## src/rtl/down_timer.sv

```systemverilog
// down_timer: loadable down counter with reload register, programmable prescaler,
// and one-shot or periodic terminal-count generation.
//
//   state   | meaning
//   --------+----------------------------------------------------------
//   IDLE    | not counting; COUNT held (resume point for START)
//   RUN     | counting; prescaler advances while ENABLE is high
//   EXPIRED | one-shot reached terminal count; COUNT held at 0
module down_timer #(
    parameter int WIDTH     = 8,
    parameter int PSC_WIDTH = 8
) (
    input  logic                 CLOCK,
    input  logic                 RESET,
    input  logic                 ENABLE,
    input  logic                 LOAD,
    input  logic [WIDTH-1:0]     DATA,
    input  logic                 START,
    input  logic                 STOP,
    input  logic                 PERIODIC,
    input  logic [PSC_WIDTH-1:0] PRESCALE,
    output logic [WIDTH-1:0]     COUNT,
    output logic                 TC,
    output logic                 RUNNING,
    output logic                 DONE
);

    typedef enum logic [1:0] {
        IDLE    = 2'd0,
        RUN     = 2'd1,
        EXPIRED = 2'd2
    } state_t;

    state_t               state, state_nxt;
    logic [WIDTH-1:0]     count_q, count_nxt;
    logic [WIDTH-1:0]     reload_q, reload_nxt;
    logic [PSC_WIDTH-1:0] psc_q, psc_nxt;
    logic                 mode_q, mode_nxt;
    logic                 tc_q, tc_nxt;
    logic                 running_q, done_q;
    logic                 tick;

    // >= rather than == so a lowered PRESCALE takes effect without wrapping
    assign tick = (state == RUN) && ENABLE && (psc_q >= PRESCALE);

    always_ff @(posedge CLOCK) begin
        if (RESET) begin
            state     <= IDLE;
            count_q   <= '0;
            reload_q  <= '0;
            psc_q     <= '0;
            mode_q    <= 1'b0;
            tc_q      <= 1'b0;
            running_q <= 1'b0;
            done_q    <= 1'b0;
        end else begin
            state     <= state_nxt;
            count_q   <= count_nxt;
            reload_q  <= reload_nxt;
            psc_q     <= psc_nxt;
            mode_q    <= mode_nxt;
            tc_q      <= tc_nxt;
            running_q <= (state_nxt == RUN);
            done_q    <= (state_nxt == EXPIRED);
        end
    end

    always_comb begin
        state_nxt  = state;
        count_nxt  = count_q;
        reload_nxt = reload_q;
        psc_nxt    = psc_q;
        mode_nxt   = mode_q;
        tc_nxt     = 1'b0;

        if (state != IDLE && state != RUN && state != EXPIRED) begin
            state_nxt = IDLE;
            psc_nxt   = '0;
        end else if (LOAD) begin
            count_nxt  = DATA;
            reload_nxt = DATA;
            psc_nxt    = '0;
            if (START && state != RUN) begin
                state_nxt = RUN;
                mode_nxt  = PERIODIC;
            end else if (state == EXPIRED) begin
                state_nxt = IDLE;
            end
        end else if (STOP) begin
            state_nxt = IDLE;
            psc_nxt   = '0;
        end else if (START && state != RUN) begin
            state_nxt = RUN;
            mode_nxt  = PERIODIC;
            psc_nxt   = '0;
            if (state == EXPIRED) begin
                count_nxt = reload_q;
            end
        end else if (tick) begin
            psc_nxt = '0;
            if (count_q != '0) begin
                count_nxt = count_q - 1'b1;
            end else begin
                tc_nxt = 1'b1;
                if (mode_q) begin
                    count_nxt = reload_q;
                end else begin
                    state_nxt = EXPIRED;
                end
            end
        end else if (state == RUN && ENABLE) begin
            psc_nxt = psc_q + 1'b1;
        end
    end

    assign COUNT   = count_q;
    assign TC      = tc_q;
    assign RUNNING = running_q;
    assign DONE    = done_q;

endmodule
```

## config.mk

```make
export PLATFORM = asap7
export DESIGN_NAME = down_timer
export DESIGN_NICKNAME = d
export VERILOG_FILES = /design/src/rtl/down_timer.sv
export SDC_FILE = /design/constraint.sdc
export NUM_CORES = 1
export LEC_CHECK = 0
export ABC_AREA = 1
export BUFFER_PORTS_ARGS = -buffer_cell BUFx2_ASAP7_75t_R
export CORE_ASPECT_RATIO = 1.25
export CORE_UTILIZATION = 50
export CORNER = BC
export DETAILED_ROUTE_END_ITERATION = 10
export GPL_TIMING_DRIVEN = 0
export PLACE_DENSITY = 0.81
export SYNTH_ARGS = -nofsm -noshare
export SYNTH_HDL_FRONTEND = slang
export SYNTH_SLANG_ARGS = --single-unit
```

## constraint.sdc

```tcl
# times in ps, capacitances in fF
create_clock -name CLOCK -period 580 [get_ports CLOCK]
set_input_delay 29 -clock CLOCK [delete_from_list [all_inputs] [get_ports CLOCK]]
set_output_delay 29 -clock CLOCK [all_outputs]
set_load 2 [all_outputs]
```

==> metrics.md, run 1 <==
| Metric | Value |
|---|---|
| Status | `complete, no violations` |
| Leakage | `18.8 nW` |
| R2R Path Start | `psc_q[5]` |
| Overall routed net length | `459 µm` |
| Unrepaired setup endpoints after global routing | `no` |
| Fillers | `307` |
| Synthesized instance count | `236` |
| Crit-path max FO | `6` |
| Routed wire per std cell | `1.38 µm` |
| Synth area leader | `DFFHQNx1` |
| Final ANT Viol Nets | `0` |
| FF+latch area | `8.16 µm²` |
| Crit start category | `register` |
| Die ar. | `92.0 µm²` |
| Clock-pin slew on the worst setup and hold paths | `37 ps` |
| Setup TNS | `0 ps` |
| Gr ovfl total | `0` |
| PwrDens | `5080 nW/µm²` |
| Worst slack, placed | `356 ps` |
| CTS Hold Bufs | `0` |
| Share of cells above drive strength 1 | `31.7%` |
| Min-Delay Startpoint | `RESET` |
| Placer's final routability congestion estimate | `0.525` |
| Worst-Skew Late Latency | `40 ps` |
| Placed cell count | `329` |
| R2R depth | `9` |
| Cell Count, Final, Fillers Out | `333` |
| Mapped Area | `28.8 µm²` |
| Initial Util | `50.9%` |
| PnR worst setup slack | `352 ps` |
| Seq cells post-synth | `28` |
| Post-DP HPWL | `376 µm` |
| Total Routing Usage GR | `6.40%` |
| Hold WC Path Type | `in -> reg` |
| Die extent in y | `10.5 µm` |
| Crit path DAT | `258 ps` |
| Layout area overhead | `15.2%` |
| FP Rows | `31` |
| CTS tree | `built` |
| Via count | `1922` |
| Max-Cap Viols | `0` |
| Final Skew | `4.64 ps` |
| Layout Nets | `295` |
| Mapped Nets | `259` |
| Vias/cell | `5.77` |
| DRT iter0 DRCs | `8` |
| Residual DRC | `0` |
| Fin crit share | `39.4%` |
| Port bufs | `31` |
| Peak VDD IR | `0.00129 V` |
| CTS Buffer Depth | `2` |
| Multi-input logic area | `17.9 µm²` |
| ANT cells | `0` |
| Compound-Gate Fraction of Synth Area | `26.6%` |
| WS Path Type | `reg -> reg` |
| Worst setup EP type | `register` |
| YS warnings | `1` |
| Detailed Routing Iterations Pass 1 | `2` |
| Max Slew Vio Count | `0` |
| R2R setup slack | `352 ps` |
| Vias in the first global route | `1884` |
| PostCTS Resize Cnt | `0` |
| Largest family of logic cells by synthesized area | `simple AND/OR/NAND/NOR gates` |
| Worst Hold Depth | `2` |
| First-pass GRT wire length | `777 µm` |
| Max_slew headroom | `77.7%` |
| CP Data Required Time | `610 ps` |
| Cell variety after synth | `31` |
| Fmax achieved | `4380 MHz` |
| Post-synthesis adder-cell area fraction | `0.456%` |
| Post-synth top area share | `28.4%` |
| Finish-stage setup viols | `0` |
| TritonCTS buffer count | `3` |
| H-tree levels | `1` |
| Simple-gate share of the synthesized area | `30.2%` |
| Final hold violation count | `0` |
| CTS root buf | `BUFx2` |
| Post-synthesis sequential area ratio | `28.4%` |
| Area contributors post-synth | `DFFHQNx1 (28%), OAI21x1 (8.9%), NOR2x1 (8.5%)` |
| Post-Syn Area per Cell | `0.122 µm²` |
| Tmin final | `228 ps` |
| Die Span X | `8.78 µm` |
| Largest net degree at the start of global routing | `17` |
| Core box area | `56.5 µm²` |
| Post-synthesis xor/xnor area fraction | `5.02%` |
| Worst R2R End | `COUNT[4]` |
| Post-CTS setup buffer count | `0` |
| Slew @ Worst Pin | `71.4 ps` |
| Clock sink count | `28` |
| I/O pins | `34` |
| Hold EP | `state[0]` |
## worst max-delay path by stage
stage | slack, ps | endpoint | startpoint | cells after the start
after detailed placement | 356 | COUNT[4] | psc_q[5] | 9
after floorplan | 372 | COUNT[0] | psc_q[5] | 9
final | 352 | COUNT[4] | psc_q[5] | 9
after global placement | 357 | COUNT[4] | psc_q[5] | 9
after global routing | 345 | COUNT[3] | psc_q[5] | 9
after CTS | 352 | COUNT[4] | psc_q[5] | 9
## metrics by stage
stage	total power, mW	hold slack (ps)	util [%]	cell area (µm²)
after floorplan	0.130	34.6	-	28.8
after global placement	0.139	39.9	58.1	32.8
after detailed placement	0.140	39.9	58.1	32.8
after CTS	0.169	1.93	58.6	33.1
after global routing	0.173	1.96	58.6	33.1
final	0.168	2.38	58.6	33.1
## registers in the layout, indices dropped and copies added (netlist names)
name,flops
COUNT,8
psc_q,8
reload_q,8
state,2
TC,1
mode_q,1
## cell families (layout without fill, tap and decap cells)
family,after synthesis,count (layout)
and+or+nand+nor,82,82
xor gates and xnor gates,9,9
AOI/OAI and AO/OA,65,65
buffers and inverters,51,86
DFF,28,28
adders and majority gates,1,1
## worst max-delay path, cell delays in order (launching register included)
cell      delay [ps]
DFFHQNx1          55
XOR2x2            29
AO21x1            17
AOI21x1           11
AOI21x1           22
INVx3             12
NOR2x2            10
OAI21x1           28
NOR2x1            22
NOR2x2             9
## power breakdown
group          leakage [nW]  total, mW  internal, mW  switching [mW]
sequential             4.54     0.0807        0.0766         0.00417
combinational          14.1     0.0561        0.0227          0.0334
clock                 0.179     0.0315       0.00821          0.0233
total                  18.8      0.168         0.107          0.0608
## Yosys cell counts
library cell	count
INVx1	39
DFFHQNx1	28
NOR2x1	28
OAI21x1	22
AOI21x1	20
NAND2x1	19
AO21x1	10
AND2x2	8
XOR2x2	8
AND3x1	7
NOR2x2	7
OA21x2	6
AOI221x1	5
INVx2	4
NOR3x1	3
AND3x2	2
BUFx2	2
INVx3	2
NAND3x1	2
NAND3x2	2
OA211x2	2
AND4x1	1
BUFx3	1
BUFx4f	1
BUFx6f	1
INVx6	1
MAJx2	1
NAND2x2	1
NOR3x2	1
OR4x1	1
XNOR2x2	1
## per-layer routing
| layer | wire length (µm) | global-route usage [%] | vias to the layer above |
|---|---|---|---|
| M1 | - | - | 823 |
| M2 | 177 | 13.1 | 1008 |
| M3 | 236 | 13.9 | 74 |
| M4 | 29 | 1.70 | 17 |
| M5 | 15 | 2.18 | 0 |
| M6 | 0 | 0 | 0 |
| M7 | 0 | 0 | - |
## area by class of cell
class | instances | area share, %
Clock buffer | 3 | 0.661
Inverter | 46 | 6.65
Timing Repair Buffer | 31 | 6.83
Multi-Input combinational cell | 157 | 54.0
Sequential cell | 28 | 24.7
Clock inverter | 1 | 0.220
Tap cell | 62 | 5.46
Buffer | 5 | 1.50
## placed cells by master, fill, tap and decap left out
cell | netlist | routed
DFFHQNx1 | 28 | 28
NOR2x2 | 7 | 7
AND3x1 | 7 | 7
OA21x2 | 6 | 6
BUFx6f | 1 | 1
NAND3x1 | 2 | 2
AOI21x1 | 20 | 20
NAND2x1 | 19 | 19
OR4x1 | 1 | 1
OA211x2 | 2 | 2
BUFx2 | 2 | 36
OAI21x1 | 22 | 22
INVx2 | 4 | 4
AO21x1 | 10 | 10
NAND2x2 | 1 | 1
XOR2x2 | 8 | 8
AOI221x1 | 5 | 5
AND3x2 | 2 | 2
INVx1 | 39 | 39
AND2x2 | 8 | 8
BUFx3 | 1 | 1
NAND3x2 | 2 | 2
INVx6 | 1 | 1
AND4x1 | 1 | 1
XNOR2x2 | 1 | 1
NOR3x1 | 3 | 3
INVx3 | 2 | 3
BUFx4f | 1 | 1
NOR3x2 | 1 | 1
MAJx2 | 1 | 1
NOR2x1 | 28 | 28
No activity file was read; power rests on OpenSTA's default activity.
==> run 2, diff against run 1 <==
Settings changed: PLACE_DENSITY 0.81 to 0.84.
Clock period 580 ps to 190 ps, I/O delays scaled along.
==> metrics.md, run 2 (synthesis gave the netlist of run 1 again) <==
| Metric | Value |
|---|---|
| Worst-path cell with the longest stage delay | `DFFHQNx2` |
| Final Skew | `3.48 ps (-1.16 ps)` |
| Total power | `553 µW (+230%)` |
| Worst setup EP type | `register` |
| Fin crit share | `108% (+69 points)` |
| Routed wire per std cell | `1.49 µm (+7.9%)` |
| R2R setup slack | `-15 ps (-367 ps)` |
| WS Path Type | `reg -> reg` |
| Gr ovfl total | `0 (unchanged)` |
| Core box area | `56.5 µm² (unchanged)` |
| Total Routing Usage GR | `7.65% (+1.3 points)` |
| CTS root buf | `BUFx2` |
| Final ANT Viol Nets | `0 (unchanged)` |
| CP max stage delay | `52 ps (-3 ps)` |
| DRT iter0 DRCs | `27 (+19)` |
| CTS tree | `built` |
| Residual DRC | `0 (unchanged)` |
| Clock sink count | `28 (unchanged)` |
| Cell Count, Final, Fillers Out | `380 (+14%)` |
| I/O pins | `34 (unchanged)` |
| CTS Buffer Depth | `2 (unchanged)` |
| H-tree levels | `1 (unchanged)` |
| CP cell instances | `XOR2x2, NAND2x1, NOR2x1, OAI21x1, AOI21x1, INVx3, NOR2x2, OAI21x1, BUFx6f, NOR2x1, NOR2x2` |
| Layout Nets | `342 (+16%)` |
| R2R depth | `11 (+2)` |
| FF+latch area | `8.21 µm² (+0.54%)` |
| Placed cell count | `329 (unchanged)` |
| Most common cell after layout, fill and taps aside | `BUFx2` |
| Via count | `2185 (+14%)` |
| Vias in the first global route | `2242 (+19%)` |
| CP Data Required Time | `221 ps (-389 ps)` |
| Detailed Routing Iterations Pass 1 | `3 (+1)` |
| Clock-pin slew on the worst setup and hold paths | `37 ps (about the same)` |
| Final hold violation count | `0 (unchanged)` |
| Placer's final routability congestion estimate | `0.529 (+0.84%)` |
| First-pass GRT wire length | `921 µm (+19%)` |
| Overall routed net length | `565 µm (+23%)` |
| Worst Hold Depth | `4 (+2)` |
| Slew @ Worst Pin | `63.4 ps (-7.97 ps)` |
| Layout area overhead | `31.9%` |
| Failing checks | `negative setup slack` |
| Worst-Skew Late Latency | `40 ps (about the same)` |
| Initial Util | `50.9% (unchanged)` |
| Die extent in y | `10.5 µm (unchanged)` |
| Die Span X | `8.78 µm (unchanged)` |
| Share of cells above drive strength 1 | `45.0% (+13 points)` |
| PwrDens | `14600 nW/µm² (+190%)` |
| Most frequent cells in the layout | `BUFx2 (53), INVx1 (38), BUFx3 (27)` |
| Peak VDD IR | `0.00420 V (+230%)` |
| Max Slew Vio Count | `0 (unchanged)` |
| Die ar. | `92.0 µm² (unchanged)` |
| Fillers | `277 (-9.8%)` |
| Vias/cell | `5.75 (-0.38%)` |
| Crit path DAT | `236 ps (-22 ps)` |
| ANT cells | `0 (unchanged)` |
| Multi-input logic area | `18.6 µm² (+3.7%)` |
| Crit start category | `register` |
| Max_slew headroom | `80.2% (+2.5 points)` |
| Unrepaired setup endpoints after global routing | `yes` |
| Largest net degree at the start of global routing | `17 (unchanged)` |
| Hold WC Path Type | `in -> reg` |
| Port bufs | `31 (unchanged)` |
| FP Rows | `31 (unchanged)` |
| Finish-stage setup viols | `8 (+8)` |
| Leakage | `24.1 nW (+28%)` |
| Crit-path max FO | `6 (unchanged)` |
| PnR worst setup slack | `-14.9 ps (-367 ps)` |
| Max-Cap Viols | `0 (unchanged)` |
| Status | `complete, but fails checks` |
| Tmin final | `205 ps (-23.3 ps)` |
| TritonCTS buffer count | `3 (unchanged)` |
| Fmax achieved | `4880 MHz (+11%)` |
| Post-DP HPWL | `392 µm (+4.3%)` |
| Worst slack, placed | `-32.3 ps (-388 ps)` |
| Setup TNS | `-101 ps (-101 ps)` |
| Worst Hold Slack | `1.33 ps (-1.06 ps)` |
==> run 2: changes by cell type in the layout (fill, tap and decap cells not counted), moves of 3 or more <==
cell,delta
BUFx3,+26
AND3x4,+3
DFFHQNx1,-3
DFFHQNx2,+3
NOR2x2,+3
BUFx2,+17
NOR2x1,-3
BUFx6f,+4
==> run 2: worst paths after layout <==
check,from,end
max,psc_q[5],COUNT[3]
min,DATA[3],reload_q[3]
min reg2reg,reload_q[2],reload_q[2]
max reg2reg,psc_q[5],COUNT[3]
==> run 2: power by group <==
group | internal, mW | switching (mW)
clock | 0.0252 | 0.0738
combinational | 0.0947 | 0.114
sequential | 0.234 | 0.0120
total | 0.354 | 0.199
==> run 2: area by class of cell <==
class	instances	area share [%]
Clock buffer	3	0.576
Inverter	46	5.84
Clock inverter	1	0.192
Timing Repair Buffer	78	16.8
Tap cell	62	4.77
Multi-Input combinational cell	157	48.9
Sequential cell	28	21.6
Buffer	5	1.31
==> run 2: metal layers <==
layer	GRT usage [%]	vias up	wire length, µm
M7	0	-	0
M2	13.9	1173	192
M5	2.37	0	16
M4	1.79	19	36
M1	-	917	-
M6	0	0	0
M3	18.4	76	319
==> run 2: worst max-delay path: cells and delay by family, from the launching register on <==
kind | cells | cell delay [ps]
xor+xnor | 1 | 25
buf+inv | 2 | 29
flops | 1 | 52
simple gates | 5 | 48
compound gates | 3 | 37
==> run 2: repair_timing <==
action | CTS | global route
pin swaps | 12 | 7
setup buffers | 24 | 6
hold buffers | 17 | 0
resized for setup | 7 | 4
hold endpoints to repair | 14 | 0
endpoints found under the setup margin | 16 | 18
==> run 2: through the flow <==
step | cell area, µm² | util (%)
6_report | 37.9 | 67.1
5_1_grt | 37.9 | 67.1
4_1_cts | 37.1 | 65.7
3_5_place_dp | 32.9 | 58.3
3_3_place_gp | 32.9 | 58.3
2_1_floorplan | 28.9 | -
==> run 3, diff against run 2 <==
Settings changed: ABC_AREA 1 to 0.
==> metrics.md, run 3 <==
| Metric | Value |
|---|---|
| Status | `complete, but fails checks` |
| Failing checks | `negative setup slack` |
| Layout Nets | `304 (-11%)` |
| TritonCTS buffer count | `3 (unchanged)` |
| Cell variety after synth | `38 (+23%)` |
| Die ar. | `85.8 µm² (-6.8%)` |
| Largest family of logic cells by synthesized area | `compound AO/OA/AOI/OAI gates` |
| Seq pwr share | `43.7% (-0.8 points)` |
| Mapped Nets | `228 (-12%)` |
| Synthesized instance count | `205 (-13%)` |
| Simple-gate share of the synthesized area | `24.3% (-5.9 points)` |
| R2R setup slack | `-19 ps (-5 ps)` |
| Switch share | `32.0% (-4.1 points)` |
| Final Skew | `4.88 ps (+1.40 ps)` |
| Post-synth top area share | `31.0% (+2.6 points)` |
| Worst setup EP type | `register` |
| Worst Hold Depth | `3 (-1)` |
| Total Routing Usage GR | `7.66% (+0.012 points)` |
| Hold EP | `reload_q[6]` |
| Fin crit share | `110% (+2.4 points)` |
| Slew @ Worst Pin | `53.5 ps (-9.93 ps)` |
| Post-layout util | `68.1% (+0.98 points)` |
| Layout area overhead | `30.3%` |
| Port bufs | `33 (+6.5%)` |
| Vias in the first global route | `2115 (-5.7%)` |
| Async S/R FF share, synth | `0% (unchanged)` |
| Clock share of power | `17.3% (-0.6 points)` |
| Residual DRC | `0 (unchanged)` |
| FP Rows | `29 (-6.5%)` |
| Vias/cell | `6.36 (+11%)` |
| Final hold violation count | `0 (unchanged)` |
| Min-Delay Startpoint | `DATA[6]` |
| Clock sink count | `28 (unchanged)` |
| YS warnings | `1 (unchanged)` |
| CTS Buffer Depth | `2 (unchanged)` |
| Clock-pin slew on the worst setup and hold paths | `36 ps (-2 ps)` |
| Peak VDD IR | `0.00401 V (-4.5%)` |
| Mapped Area | `26.3 µm² (-8.5%)` |
| I/O pins | `34 (unchanged)` |
| H-tree levels | `1 (unchanged)` |
| Gr ovfl total | `0 (unchanged)` |
| Crit path DAT | `241 ps (+6 ps)` |
| Hold WC Path Type | `in -> reg` |
| R2R depth | `9 (-2)` |
| Leakage | `23.8 nW (-1.1%)` |
| Placer's final routability congestion estimate | `0.497 (-6.0%)` |
| Final ANT Viol Nets | `0 (unchanged)` |
| PwrDens | `16400 nW/µm² (+13%)` |
| Pint | `383 µW (+8.2%)` |
| Crit start category | `register` |
| PnR worst setup slack | `-19.4 ps (-4.51 ps)` |
| DRT iter0 DRCs | `39 (+44%)` |
| Unrepaired setup endpoints after global routing | `yes` |
| Synth area leader | `DFFHQNx1` |
| Post-synthesis sequential area ratio | `31.0% (+2.6 points)` |
| Most frequent cells after synthesis | `DFFHQNx1 (28), OA211x2 (26), INVx1 (21), NOR2x1 (13), NAND2x1 (12)` |
| Worst Hold Slack | `1.26 ps (-0.0659 ps)` |
| Fmax achieved | `4780 MHz (-2.2%)` |
| Post-synthesis adder-cell area fraction | `0.998% (+0.54 points)` |
| Area contributors post-synth | `DFFHQNx1 (31%), OA211x2 (12%), NOR2x1 (4.3%)` |
| Count leader, synth | `DFFHQNx1` |
| Most frequent cells in the layout | `BUFx2 (53), BUFx3 (26), OA211x2 (26)` |
| Worst slack, placed | `-29.1 ps (+3.19 ps)` |
| Overall routed net length | `523 µm (-7.4%)` |
| Initial Util | `52.3% (+1.4 points)` |
| Max Slew Vio Count | `0 (unchanged)` |
| Tmin final | `209 ps (+4.51 ps)` |
| Most common cell after layout, fill and taps aside | `BUFx2` |
| Post-synthesis xor/xnor area fraction | `6.82% (+1.8 points)` |
| Worst-Skew Late Latency | `40 ps (about the same)` |
| Routed wire per std cell | `1.55 µm (+4.1%)` |
| Seq cells post-synth | `28 (unchanged)` |
| CP Data Required Time | `222 ps (about the same)` |
| Compound-Gate Fraction of Synth Area | `28.4% (+1.9 points)` |
| R2R Path Start | `psc_q[6]` |
| WS Path Type | `reg -> reg` |
| Core box area | `50.3 µm² (-11%)` |
| Share of cells above drive strength 1 | `58.9% (+14 points)` |
| Post-DP HPWL | `371 µm (-5.5%)` |
| Worst R2R End | `state[0]` |
| Post-Syn Area per Cell | `0.128 µm² (+5.3%)` |
| Crit-path max FO | `6 (unchanged)` |
| Comb power frac | `39.0% (+1.4 points)` |
| Largest net degree at the start of global routing | `17 (unchanged)` |
| ANT cells | `0 (unchanged)` |
| Total power | `563 µW (+1.7%)` |
| Detailed Routing Iterations Pass 1 | `3 (unchanged)` |
| First-pass GRT wire length | `841 µm (-8.7%)` |
| Top_reg_cell synth | `DFFHQNx1` |
| P_sw | `180 µW (-9.7%)` |
| CTS tree | `built` |
| CTS root buf | `BUFx2` |
| Via count | `2149 (-1.6%)` |
| Die extent in y | `10.1 µm (-3.5%)` |
| Finish-stage setup viols | `14 (+6)` |
| Die Span X | `8.49 µm (-3.4%)` |
| Max_slew headroom | `83.3% (+3.1 points)` |
| Max-Cap Viols | `0 (unchanged)` |
[run 3: routing by layer]
layer  track usage [%]  vias to the layer above  routed length (µm)
M1                   -                      870                   -
M2                13.7                     1144                 169
M3                18.4                      111                 291
M4                1.90                       24                  40
M5                2.59                        0                  21
M6                   0                        0                   0
M7                   0                        -                   0
[run 3: logic make-up after synthesis]
group | after synthesis
AO/OA/AOI/OAI | 64
XOR/XNOR | 11
adder cells (fa/ha/maj) | 2
AND/OR/NAND/NOR | 66
flip-flops | 28
buffers and inverters | 34
[run 3: layout make-up]
cell class	count	area, µm²
flip-flops and latches	28	8.22
plain buffers	11	1.31
clock buffers	3	0.219
multi-input cells	144	16.2
well taps	58	1.69
fillers	279	16.0
repair buffers	71	5.60
inverters	22	0.991
clock inverters	1	0.0729
[run 3: stage by stage]
stage | area (µm²) | TNS [ps] | cells
5_1_grt | 34.3 | -309 | 338
4_1_cts | 33.4 | -203 | 329
2_1_floorplan | 26.3 | -150 | 205
3_5_place_dp | 30.4 | -291 | 296
6_report | 34.3 | -210 | 338
3_3_place_gp | 30.4 | -279 | 296
[run 3: repair_timing]
item,CTS,global route
resized for setup,8,1
setup endpoints to repair,13,21
hold buffers,13,0
endpoints found under the hold margin,15,0
setup buffers,15,10
gates cloned,1,0
pin swaps,12,11
[run 3: worst max-delay path, stage by stage, from the launching register on]
cell and delay, ps:
DFFHQNx2 49, BUFx3 15, OR2x2 14, MAJx2 17, OA21x2 16, OA22x2 23, BUFx6f 16, BUFx3 16
OA21x2 18, OA21x2 15
[run 3: how the worst max path moves through the flow]
stage | cells past startpoint | to | start
2_1_floorplan | 6 | psc_q[6] | state[1]
3_3_place_gp | 7 | COUNT[4] | psc_q[6]
3_5_place_dp | 7 | COUNT[6] | psc_q[6]
4_1_cts | 7 | COUNT[6] | psc_q[7]
5_1_grt | 8 | COUNT[4] | psc_q[7]
6_report | 9 | state[0] | psc_q[6]
[run 3: power by group through the flow]
stage	clock, mW	sequential, mW	combinational (mW)
after detailed placement	0	0.256	0.185
after floorplan	0	0.255	0.153
after global placement	0	0.256	0.185
after CTS	0.0977	0.246	0.209
final	0.0972	0.246	0.220
after global routing	0.102	0.247	0.227
